<file path="src/rtl/store_rmw_ctrl.sv">
// Load/store sequencer for a single-port sync-read memory; sb stores run read-modify-write.
// Latency: sw 2, lw 2+RD_LAT, sb 3+RD_LAT cycles to resp_valid; req_ready only in IDLE (one op in flight).
module store_rmw_ctrl #(
  parameter int RD_LAT = 1,
  parameter int ADDR_W = 32
) (
  input  logic              clk,
  input  logic              reset,
  input  logic              req_valid,
  output logic              req_ready,
  input  logic              req_we,
  input  logic              req_sb,
  input  logic [ADDR_W-1:0] req_addr,
  input  logic [31:0]       req_wdata,
  output logic              resp_valid,
  output logic [31:0]       resp_rdata,
  output logic              mem_en,
  output logic              mem_we,
  output logic [ADDR_W-1:0] mem_addr,
  output logic [31:0]       mem_wdata,
  input  logic [31:0]       mem_rdata,
  output logic              busy
);

  localparam int CNT_W = (RD_LAT > 1) ? $clog2(RD_LAT) : 1;

  typedef enum logic [2:0] {
    IDLE  = 3'd0,
    RD    = 3'd1,
    RWAIT = 3'd2,
    WR    = 3'd3,
    RESP  = 3'd4
  } state_t;

  state_t            state, state_nxt;
  logic              we_q;
  logic              sb_q;
  logic [1:0]        lane_q;
  logic [ADDR_W-1:0] addr_q;
  logic [31:0]       wdata_q;
  logic [31:0]       rdata_q;
  logic [CNT_W-1:0]  cnt_q;
  logic [31:0]       merged;
  logic              accept;
  logic              capture;

  assign accept  = req_valid && req_ready;
  assign capture = (state == RWAIT) && (cnt_q == '0);

  always_ff @(posedge clk or posedge reset) begin
    if (reset) begin
      state   <= IDLE;
      we_q    <= 1'b0;
      sb_q    <= 1'b0;
      lane_q  <= 2'd0;
      addr_q  <= '0;
      wdata_q <= 32'h0;
      rdata_q <= 32'h0;
      cnt_q   <= '0;
    end else begin
      state <= state_nxt;
      if (accept) begin
        we_q    <= req_we;
        sb_q    <= req_sb;
        lane_q  <= req_addr[1:0];
        addr_q  <= {req_addr[ADDR_W-1:2], 2'b00};
        wdata_q <= req_wdata;
      end
      // RD always hands over to RWAIT, so loading here is loading on RWAIT entry
      if (state == RD) begin
        cnt_q <= CNT_W'(RD_LAT - 1);
      end else if ((state == RWAIT) && (cnt_q != '0)) begin
        cnt_q <= cnt_q - CNT_W'(1);
      end
      if (capture) begin
        rdata_q <= mem_rdata;
      end
    end
  end

  always_comb begin
    merged = rdata_q;
    case (lane_q)
      2'd0:    merged[7:0]   = wdata_q[7:0];
      2'd1:    merged[15:8]  = wdata_q[7:0];
      2'd2:    merged[23:16] = wdata_q[7:0];
      default: merged[31:24] = wdata_q[7:0];
    endcase
  end

  always_comb begin
    state_nxt  = state;
    mem_en     = 1'b0;
    mem_we     = 1'b0;
    mem_addr   = '0;
    mem_wdata  = 32'h0;
    resp_valid = 1'b0;
    case (state)
      IDLE: begin
        if (accept) begin
          state_nxt = (req_we && !req_sb) ? WR : RD;
        end
      end
      RD: begin
        mem_en    = 1'b1;
        mem_addr  = addr_q;
        state_nxt = RWAIT;
      end
      RWAIT: begin
        mem_addr = addr_q;
        if (capture) begin
          state_nxt = we_q ? WR : RESP;
        end
      end
      WR: begin
        mem_en    = 1'b1;
        mem_we    = 1'b1;
        mem_addr  = addr_q;
        mem_wdata = sb_q ? merged : wdata_q;
        state_nxt = RESP;
      end
      RESP: begin
        mem_addr   = addr_q;
        resp_valid = 1'b1;
        state_nxt  = IDLE;
      end
      default: state_nxt = IDLE;
    endcase
  end

  // state is already IDLE while reset is high, so only req_ready needs the extra gate
  assign req_ready  = (state == IDLE) && !reset;
  assign busy       = (state != IDLE);
  assign resp_rdata = rdata_q;

endmodule

</file>
<file path="config.mk">
export PLATFORM = ihp-sg13g2
export DESIGN_NAME = store_rmw_ctrl
export DESIGN_NICKNAME = d
export VERILOG_FILES = /design/src/rtl/store_rmw_ctrl.sv
export SDC_FILE = /design/constraint.sdc
export NUM_CORES = 1
export LEC_CHECK = 0
export BUFFER_PORTS_ARGS = -buffer_cell sg13g2_buf_2
export CORE_MARGIN = 24
export CORE_UTILIZATION = 29
export DETAILED_ROUTE_END_ITERATION = 16
export PLACE_DENSITY = 0.53
export SYNTH_ARGS = -nofsm -noshare
export SYNTH_HDL_FRONTEND = slang
export SYNTH_SLANG_ARGS = --single-unit
</file>
<file path="constraint.sdc">
create_clock -name clk -period 2.16 [get_ports clk]
set_input_delay 0.108 -clock clk [delete_from_list [all_inputs] [get_ports clk]]
set_output_delay 0.108 -clock clk [all_outputs]
set_load 0.005 [all_outputs]
</file>
---- Word-level counts from Yosys, hierarchy flattened ----
Index checks and enable logic that the tools add are counted.
storage, ports and cells
  register bits ........................... 102
  input bits .............................. 101
  output and inout bits ................... 101
  logic and storage cells ................. 50
operators by class
  add/sub/neg operators ................... 1
  equality and inequality tests ........... 8
  multiplexer cells ....................... 17
  bitwise logic cells ..................... 1
  reduce and logical (&&, ||, !) cells .... 15
operator list
  kind                                                             number
  32-bit 2-to-1 mux                                                3
  8-bit 2-to-1 mux                                                 4
  3-bit one-hot mux with 4 select lines                            1
  3-bit 2-to-1 mux                                                 3
  3-bit by 2-bit == test with 1-bit output, second input constant  2
  1-bit logical AND                                                5
  1-bit 2-to-1 mux                                                 5
  2-bit inequality test, second input constant                     2
  4-bit OR reduction                                               1
  3-bit by 1-bit == test with 1-bit output, second input constant  1
  3-bit == test, second input constant                             1
  3-bit logical NOT                                                1
  3-bit nonzero test                                               1
  3-bit OR reduction                                               1
  2-bit by 1-bit == test with 1-bit output, second input constant  1
  2-bit == test, second input constant                             1
  1-bit logical NOT                                                2
  2-bit logical NOT                                                1
  2-bit 2-to-1 mux                                                 1
  2-bit AND reduction                                              1
  2-bit nonzero test                                               1
  2-bit OR reduction                                               1
  1-bit NOT                                                        1
  1-bit subtractor, second input constant                          1

---- Depth between registers and ports, before layout ----
Gate-level depths: netlist (run 1).
  depth in word-level cells ............... 5
  depth in mapped cells ................... 7
  mapped depth without buffers ............ 3

---- Worst setup path after synthesis (run 1) ----
No wires, ideal clock.
  kind .................................... reg-to-reg
  start ................................... reg state[1]
  end ..................................... reg wdata_q[0]
  setup time .............................. 118 ps
  arrival ................................. 793 ps
  data required time ...................... 2042 ps
  setup slack ............................. 1249 ps
  cell stages (with the launch flop) ...... 8
  buffers on the path ..................... 4
  clock period less this slack ............ 911 ps
  cell sequence ........................... dfrbpq_1 > buf_8 > nor2_2 > nand3_1 > buf_4 > buf_16 > buf_16 > mux2_1
between the ends
  cells in the longest elaborated chain, start to end .. 3
ends and longest elaborated chain
  what                      RTL line  text
  start: declaration        35        state_t state, state_nxt;
  start signal: assignment  61        state <= state_nxt;
  3-bit logical NOT         132       assign req_ready = (state == IDLE) && !reset;
  1-bit logical AND         132
  1-bit logical AND         47        assign accept = req_valid && req_ready;
  end signal: assignment    67        wdata_q <= req_wdata;
  end: declaration          40        logic [31:0] wdata_q;
Every way passes these cells.
A chain may end at the register's enable or synchronous reset.

---- Final worst setup path (run 1) ----
  start ................................... reg state[1]
  end ..................................... out mem_addr[26]
between the ends
  cells in the longest elaborated chain, start to end .. 3
  elaborated cells between the ends (all ways) .. 6
  those cells by class .................... eq/ne (4); mux (1); reduce/logical (1)
ends and longest elaborated chain
  what                                                              RTL line  text
  3-bit by 1-bit == test with 1-bit output (tied with other cells)  98        case (state)
  4-bit OR reduction (no source line) *                             -
  32-bit 2-to-1 mux *                                               98
  end: declaration                                                  19        output logic [ADDR_W-1:0] mem_addr,
Mark *: on every way between the ends. The rest lies on a longest branch, timed or not.

==> results of run 1 <==
-- sequential cells by signal, summed over array words and instances, names as in the netlist --
name and cells:
lane_q 2, cnt_q 1, we_q 1, resp_rdata 32, state 3, addr_q 30, sb_q 1, wdata_q 32
-- cell type report --
cell class	count	area, um^2	area share [%]
flip-flops and latches	102	5000	37.6
repair buffers	343	3720	27.9
multi-input cells	276	3620	27.2
clock buffers	17	749	5.63
inverters	29	158	1.19
clock inverters	10	54.4	0.409
tie cells	2	14.5	0.109
-- critical path: cells and delay by family (launching register included) --
kind,cells,cell delay (ps)
XOR/XNOR,1,270
buffers and inverters,4,610
flip-flops,1,180
AND/OR/NAND/NOR,2,240
-- final timing paths --
path / end / slack, ps / start
min reg2reg: cnt_q$_DFFE_PP0P_ / 310 / cnt_q$_DFFE_PP0P_
max reg2reg: wdata_q[17]$_DFFE_PP0P_ / 820 / state[2]$_DFFE_PP0P_
min: wdata_q[24]$_DFFE_PP0P_ / 20 / req_wdata[24]
min in group asynchronous: state[0]$_DFFE_PP0P_ / 130 / reset
max: mem_addr[26] / 450 / state[1]$_DFFE_PP0P_
max in group asynchronous: addr_q[25]$_DFFE_PP0P_ / 1360 / reset
-- cells by family after synthesis --
kind of cell / after synthesis / synth area share (%)
xor+xnor: 2 / 0.309
mux: 122 / 23.5
simple gates: 106 / 9.84
buf+inv: 63 / 8.30
flops: 102 / 53.2
compound gates: 46 / 4.77
other cells: 1 / 0.0772
-- power groups by stage --
stage / combinational [mW] / clock (mW) / sequential (mW)
floorplan: 2.06 / 0 / 4.15
global placement: 2.80 / 0 / 4.32
detailed placement: 2.83 / 0 / 4.33
CTS: 2.94 / 1.74 / 4.33
global route: 3.19 / 1.81 / 4.41
finish: 2.91 / 1.70 / 4.30
-- stage by stage --
stage,setup slack (ps),instance area [um^2]
6_report,450,13300
2_1_floorplan,89.1,9410
5_1_grt,278,13300
3_5_place_dp,772,10900
4_1_cts,431,13200
3_3_place_gp,837,10900
-- layer usage --
layer | track usage [%] | vias to the layer above | share of wire, %
Metal2 | 14.6 | 1929 | 50
Metal1 | - | 2215 | -
Metal3 | 11.4 | 20 | 49
Metal4 | 0 | 0 | 0.54
Metal5 | 0 | - | 0
-- layout by cell type, fill, tap and decap left out, drive strengths merged --
master       netlist  final
a21o               8      8
a21oi             27     27
a22oi              1      1
and2              40     40
buf               34    265
dfrbpq           102    102
dlygate4sd3        0     95
inv               29     39
mux2             122    122
nand2              1      1
nand2b             2      2
nand3              1      1
nand3b             1      1
nand4              1      1
nor2              28     28
nor2b              6      6
o21ai             10     10
or2               25     25
or3                1      1
tielo              1      2
xnor2              2      2
==> flow_summary.yaml, run 1 <==
route:
  vias: 4164
  first_pass_iters: 4
  ant_nets: 0
  wl_mm: 25.2
  wl_per_cell_um: 32.3
  dr_wl_metal4_um: 135
  wl_metal3_mm: 12.4
  viasPerCell: 5.35
  wirelength_metal2_mm: 12.6
  route.detailed.drc: 0
  dr.first_iter.drc_count: 166
floorplan:
  rows: 46
  start_util_pct: 30.0
  die_w_um: 228
  core_um2: 31300
  nWellTaps: 0
  die_h_um: 228
  die_area_um2: 52000
  io_pins: 202
run_status:
  status: "complete, but fails checks"
  violations: "max-fanout violations"
global_route:
  grt_overflow: 0
  grt_use_total_pct: 6.44
  grt_antenna_before_repair: 0
  grt_start_max_net_pins: 17
  grt_pass1_wl_mm: 36.6
  grt_pass1_vias: 4753
timing:
  period_needed_ps: 1710
  hold_violations: 0
  fmax_mhz: 585
  tns_ps: 0
  setup-violations-final: 0
  rsz0062_at_grt: "no"
  finClkSkew_ps: 3.06
  max_slew_margin_pct: 77.3
  tightestPinTransition_ps: 569
  fin_crit_sh_pct: 79.2
  whs_ps: 17.1
  drv_slew: 0
  fanout_violations: 1
final_layout:
  final_nets: 872
  area_growth_syn_to_layout_pct: 41.5
  fillers: 1845
  drive_gt1_share_pct: 28.2
  instances_no_fill: 779
  final_core_util_pct: 42.5
  diodes: 0
power:
  netSwitchingPower_mw: 2.24
  finalPower_mw: 8.91
  p_seq_share_pct: 48.3
  netSwitchingFraction_pct: 25.2
  p_comb_share_pct: 32.7
  vdd_drop_max_v: 0.00578
  p_per_area_nw_per_um2: 670
  clock_power_share_pct: 19.0
  power_leakage_nw: 1240
  intPower_mw: 6.67
synthesis:
  ys_warn_count: 1
  synth_common_cells: "122 x mux2_1, 102 x dfrbpq_1, 40 x and2_1"
  ys.flop_type: "dfrbpq_1"
  synthesis.area_um2: 9400
  syn_inst: 442
  yosysSeqAreaShare_pct: 53.2
  ys_ff_latch: 102
  yosysTopAreaCell: "dfrbpq_1"
  yosysMostFrequentCell: "mux2_1"
  ys_top_cells_by_area: "dfrbpq_1 53%, mux2_1 24%, and2_1 3.9%, a21oi_1 2.6%, buf_16 2.4%"
  synth_area_per_cell_um2: 21.3
  yosysUniqueCellTypes: 25
  synth_top_area_share_pct: 53.2
critical_path:
  crit_arrival_ps: 1600
  end_kind: "output pin"
  cp_slowest_cell: "xnor2_1"
  cp_common_cell: "buf_1"
  worst_r2r_path_depth: 6
  cp_slowest_stage_delay_ps: 270
  path_cells: "buf_1 > nor2_1 > xnor2_1 > buf_1 > buf_1 > and2_1 > buf_2"
  critPathMaxFanout: 8
  required_ps: 2050
  critical_path_class: "flop to output pin"
  startpoint_type: "flop"
cts:
  clkTransAtPathRegs_ps: 30
  clk_latency_ps: 300
  cts_setup_buffers: 0
  clockBufferDepth: 2
  cts-root-buf: "buf_8"
  cts_sinks: 102
  cts_inserted_buffers: 17
  postCtsHoldBufs: 91
  cts_tree: "built"
  postCtsResizedCells: 0
  htreeDepth: 4
hold_path:
  hold_class: "input port to flop"
  hold_depth: 2
placement:
  post-dp-hpwl_mm: 20.7
  placedCellCount: 657
  portBuffers: 199
  gp_congestion: 0.613
flow_run:
  drv_cap: 0
Power figures use the tool's default switching activity.
==> run 2: changes to the inputs <==
- PLACE_DENSITY: 0.53 -> 0.51
- clock period: 2.16 -> 1.6 ns (I/O delays scaled with it)
==> flow_summary.yaml, run 2 (synthesized netlist as in run 1, its figures left out) <==
final_layout:
  diodes: 0
  final_nets: 892
  area_growth_syn_to_layout_pct: 43.8
  final_area_um2: 13500
  final_common_cell: "buf_2"
  drive_gt1_share_pct: 27.9
  final_core_util_pct: 43.2
  layout_common_cells: "202 x buf_2, 122 x mux2_1, 102 x dfrbpq_1, 100 x dlygate4sd3_1, 60 x buf_1"
power:
  p_per_area_nw_per_um2: 894
  vdd_drop_max_v: 0.0110
  power_leakage_nw: 1230
floorplan:
  rows: 46
  nWellTaps: 0
  start_util_pct: 30.0
  core_um2: 31300
  die_h_um: 228
  io_pins: 202
  die_area_um2: 52000
  die_w_um: 228
placement:
  portBuffers: 199
  post-dp-hpwl_mm: 20.5
  gp_congestion: 0.604
  post-place-ws_ps: 312
  place_area_um2: 11100
critical_path:
  critical_path_class: "flop to output pin"
  startpoint_type: "flop"
  end_kind: "output pin"
  worst_r2r_path_depth: 5
  required_ps: 1520
  crit_arrival_ps: 1360
  critical_path.startpoint: "lane_q[1]$_DFFE_PP0P_"
  critPathMaxFanout: 8
  r2r_start: "state[1]$_DFFE_PP0P_"
global_route:
  grt_start_max_net_pins: 17
  grt_antenna_before_repair: 0
  grt_overflow: 0
  grt_pass1_vias: 4771
  grt_use_total_pct: 6.52
  grt_pass1_wl_mm: 36.6
flow_run:
  drv_cap: 0
route:
  vias: 4207
  first_pass_iters: 4
  ant_nets: 0
  wl_mm: 25.4
  wl_per_cell_um: 31.8
  dr.first_iter.drc_count: 129
  viasPerCell: 5.27
  route.detailed.drc: 0
timing:
  drv_slew: 0
  hold_violations: 0
  whs_ps: 36.6
  tightestPinTransition_ps: 268
  finClkSkew_ps: 5.07
  setup-violations-final: 0
  tns_ps: 0
  period_needed_ps: 1440
  fanout_violations: 1
  rsz0062_at_grt: "no"
  fin_ws_ps: 158
  max_slew_margin_pct: 89.3
  fin_crit_sh_pct: 90.1
  fmax_mhz: 694
hold_path:
  hold_class: "input port to asynchronous set/reset pin"
run_status:
  violations: "max-fanout violations"
  status: "complete, but fails checks"
cts:
  cts-root-buf: "buf_8"
  htreeDepth: 4
  cts_sinks: 102
  cts_tree: "built"
  clk_latency_ps: 300
  cts_inserted_buffers: 17
  clockBufferDepth: 2
  clkTransAtPathRegs_ps: 30
run 2: final cells by class:
| cell class | count | area, um^2 |
|---|---|---|
| tie cells | 2 | 14.5 |
| repair buffers | 363 | 3920 |
| fillers | 1859 | 17800 |
| clock buffers | 17 | 749 |
| inverters | 29 | 160 |
| flip-flops and latches | 102 | 5000 |
| clock inverters | 10 | 54.4 |
| multi-input cells | 276 | 3620 |
run 2: power by group:
part	internal (mW)	switching [mW]
Clock	1.52	0.758
Combinational	2.37	1.62
Sequential	5.19	0.629
Total	9.07	3.01
run 2: final timing paths:
kind / endpoint / slack (ps)
max: mem_wdata[21] / 160
min: wdata_q[27]$_DFFE_PP0P_ / 40
max reg2reg: resp_rdata[17]$_DFFE_PP0P_ / 340
min reg2reg: cnt_q$_DFFE_PP0P_ / 300
max in group asynchronous: addr_q[12]$_DFFE_PP0P_ / 1010
min in group clk: state[0]$_DFFE_PP0P_ / 60
run 2: metrics by stage:
step                power [mW]  instances
floorplan                 8.36        443
global placement          9.68        671
detailed placement        9.71        671
CTS                       12.2        798
global route              12.8        799
finish                    12.1        799
run 2: what timing repair did:
action	CTS	global route
hold endpoints to repair	100	0
resized for setup	0	1
setup buffers	0	1
endpoints found under the setup margin	0	43
hold buffers	100	0
run 2: metal layers:
metal | GRT usage, % | up-vias | wire length (um) | share of wire, %
Metal2 | 15.5 | 1912 | 13100 | 52
Metal4 | 0.102 | 0 | 294 | 1.2
Metal3 | 10.9 | 38 | 12000 | 47
Metal5 | 0 | - | 0 | 0
Metal1 | - | 2257 | - | -
run 2: worst max-delay path, stage by stage, from the launching register on:
cell and delay, ps:
dfrbpq_1 230, nor2b_1 120, buf_1 240, mux2_1 250
a21oi_1 120, buf_2 110
==> run 3: changes to the inputs <==
- CAP_MARGIN: not set -> 25
- CORE_UTILIZATION: 29 -> 35
- PLACE_DENSITY: 0.51 -> 0.59
==> flow_summary.yaml, run 3 (synthesized netlist as in run 1, its figures left out) <==
run_status:
  status: "complete, but fails checks"
  violations: "max-fanout violations"
floorplan:
  die_area_um2: 44900
  die_h_um: 212
  start_util_pct: 36.2
  rows: 42
  io_pins: 202
  nWellTaps: 0
  die_w_um: 212
  core_um2: 26000
timing:
  tns_ps: 0
  rsz0062_at_grt: "no"
  fanout_violations: 1
  setup-violations-final: 0
  max_slew_margin_pct: 89.6
  fmax_mhz: 682
  period_needed_ps: 1470
  finClkSkew_ps: 7.89
  hold_violations: 0
  tightestPinTransition_ps: 260
  drv_slew: 0
  fin_crit_sh_pct: 91.7
cts:
  htreeDepth: 4
  clockBufferDepth: 2
  cts_tree: "built"
  cts-root-buf: "buf_8"
  cts_sinks: 102
  clk_latency_ps: 300
  cts_inserted_buffers: 17
  clkTransAtPathRegs_ps: 30
flow_run:
  drv_cap: 0
route:
  wl_metal3_mm: 12.1
  dr_wl_metal4_um: 353
  wirelength_metal2_mm: 12.9
  vias: 4336
  wl_mm: 25.4
  viasPerCell: 5.44
  ant_nets: 0
  wl_per_cell_um: 31.8
  route.detailed.drc: 0
  first_pass_iters: 4
  dr.first_iter.drc_count: 172
critical_path:
  crit_arrival_ps: 1390
  critPathMaxFanout: 6
  critical_path_class: "flop to output pin"
  required_ps: 1520
  cp_common_cell: "buf_2"
  cp_slowest_stage_delay_ps: 200
  path_cells: "buf_2 > nor2_1 > xnor2_1 > buf_8 > buf_2 > buf_1 > and2_1 > buf_2"
  worst_r2r_path_depth: 5
  startpoint_type: "flop"
  end_kind: "output pin"
  cp_slowest_cell: "dfrbpq_2"
global_route:
  grt_pass1_wl_mm: 37.5
  grt_overflow: 0
  grt_use_total_pct: 7.58
  grt_antenna_before_repair: 0
  grt_pass1_vias: 4774
  grt_start_max_net_pins: 17
hold_path:
  hold_class: "input port to flop"
  hold_depth: 4
final_layout:
  area_growth_syn_to_layout_pct: 43.9
  final_nets: 890
  instances_no_fill: 797
  diodes: 0
  fillers: 1418
  layout_common_cells: "207 x buf_2, 122 x mux2_1, 101 x dfrbpq_1, 100 x dlygate4sd3_1, 51 x buf_1"
  final_common_cell: "buf_2"
  drive_gt1_share_pct: 29.0
placement:
  portBuffers: 199
  post-dp-hpwl_mm: 19.8
  placedCellCount: 664
  gp_congestion: 0.602
power:
  power_leakage_nw: 903
  vdd_drop_max_v: 0.0140
  p_per_area_nw_per_um2: 896
## run 3: layer usage
metal / part of all wire, % / vias to the layer above / GRT usage (%)
Metal4: 1.4 / 2 / 0.136
Metal1: - / 2263 / -
Metal3: 48 / 61 / 12.9
Metal2: 51 / 2010 / 17.8
Metal5: 0.14 / - / 0
## run 3: final cells by class
class,instances,area [um^2],area share (%)
timing repair buffer,361,3930,29.1
clock buffer,17,749,5.54
clock inverter,10,54.4,0.402
multi-input combinational,276,3620,26.7
tie,2,14.5,0.107
inverter,29,160,1.18
sequential,102,5000,37.0
## run 3: worst paths after layout
check	startpoint	to	slack (ps)
max in group asynchronous	reset	resp_rdata[28]$_DFFE_PP0P_	960
min	reset	state[0]$_DFFE_PP0P_	50
max reg2reg	state[2]$_DFFE_PP0P_	lane_q[1]$_DFFE_PP0P_	370
min reg2reg	cnt_q$_DFFE_PP0P_	cnt_q$_DFFE_PP0P_	310
min in group asynchronous	reset	wdata_q[15]$_DFFE_PP0P_	60
max	state[1]$_DFFE_PP0P_	mem_addr[11]	130
## run 3: where the power goes
part           switching, mW  internal (mW)
Sequential             0.622           5.19
Clock                  0.756           1.52
Combinational           1.63           2.40
Total                   3.01           9.11
## run 3: repair_timing
action                                 4_1_cts  5_1_grt
setup buffers                                3        3
endpoints found under the hold margin      100        0
resized for setup                            0        5
setup endpoints to repair                    9       35
gates cloned                                 0        0
hold buffers                               100        0
pin swaps                                    1        1
## run 3: critical path: cells and delay by family (launching register included)
kind | cells | cell delay, ps
buf+inv | 5 | 500
simple gates | 2 | 240
flops | 1 | 200
xor+xnor | 1 | 140
## run 3: metrics by stage
step | total power, mW | utilization, % | instance area, um^2 | hold WS, ps | setup slack [ps]
6_report | 12.1 | 52.1 | 13500 | 48.9 | 133
5_1_grt | 12.8 | 52.1 | 13500 | 13.2 | 19.1
4_1_cts | 12.2 | 51.9 | 13500 | 33.4 | 29.8
3_5_place_dp | 9.66 | 42.4 | 11000 | 273 | 283
3_3_place_gp | 9.62 | 42.4 | 11000 | 272 | 326
2_1_floorplan | 8.36 | - | 9410 | 191 | 420
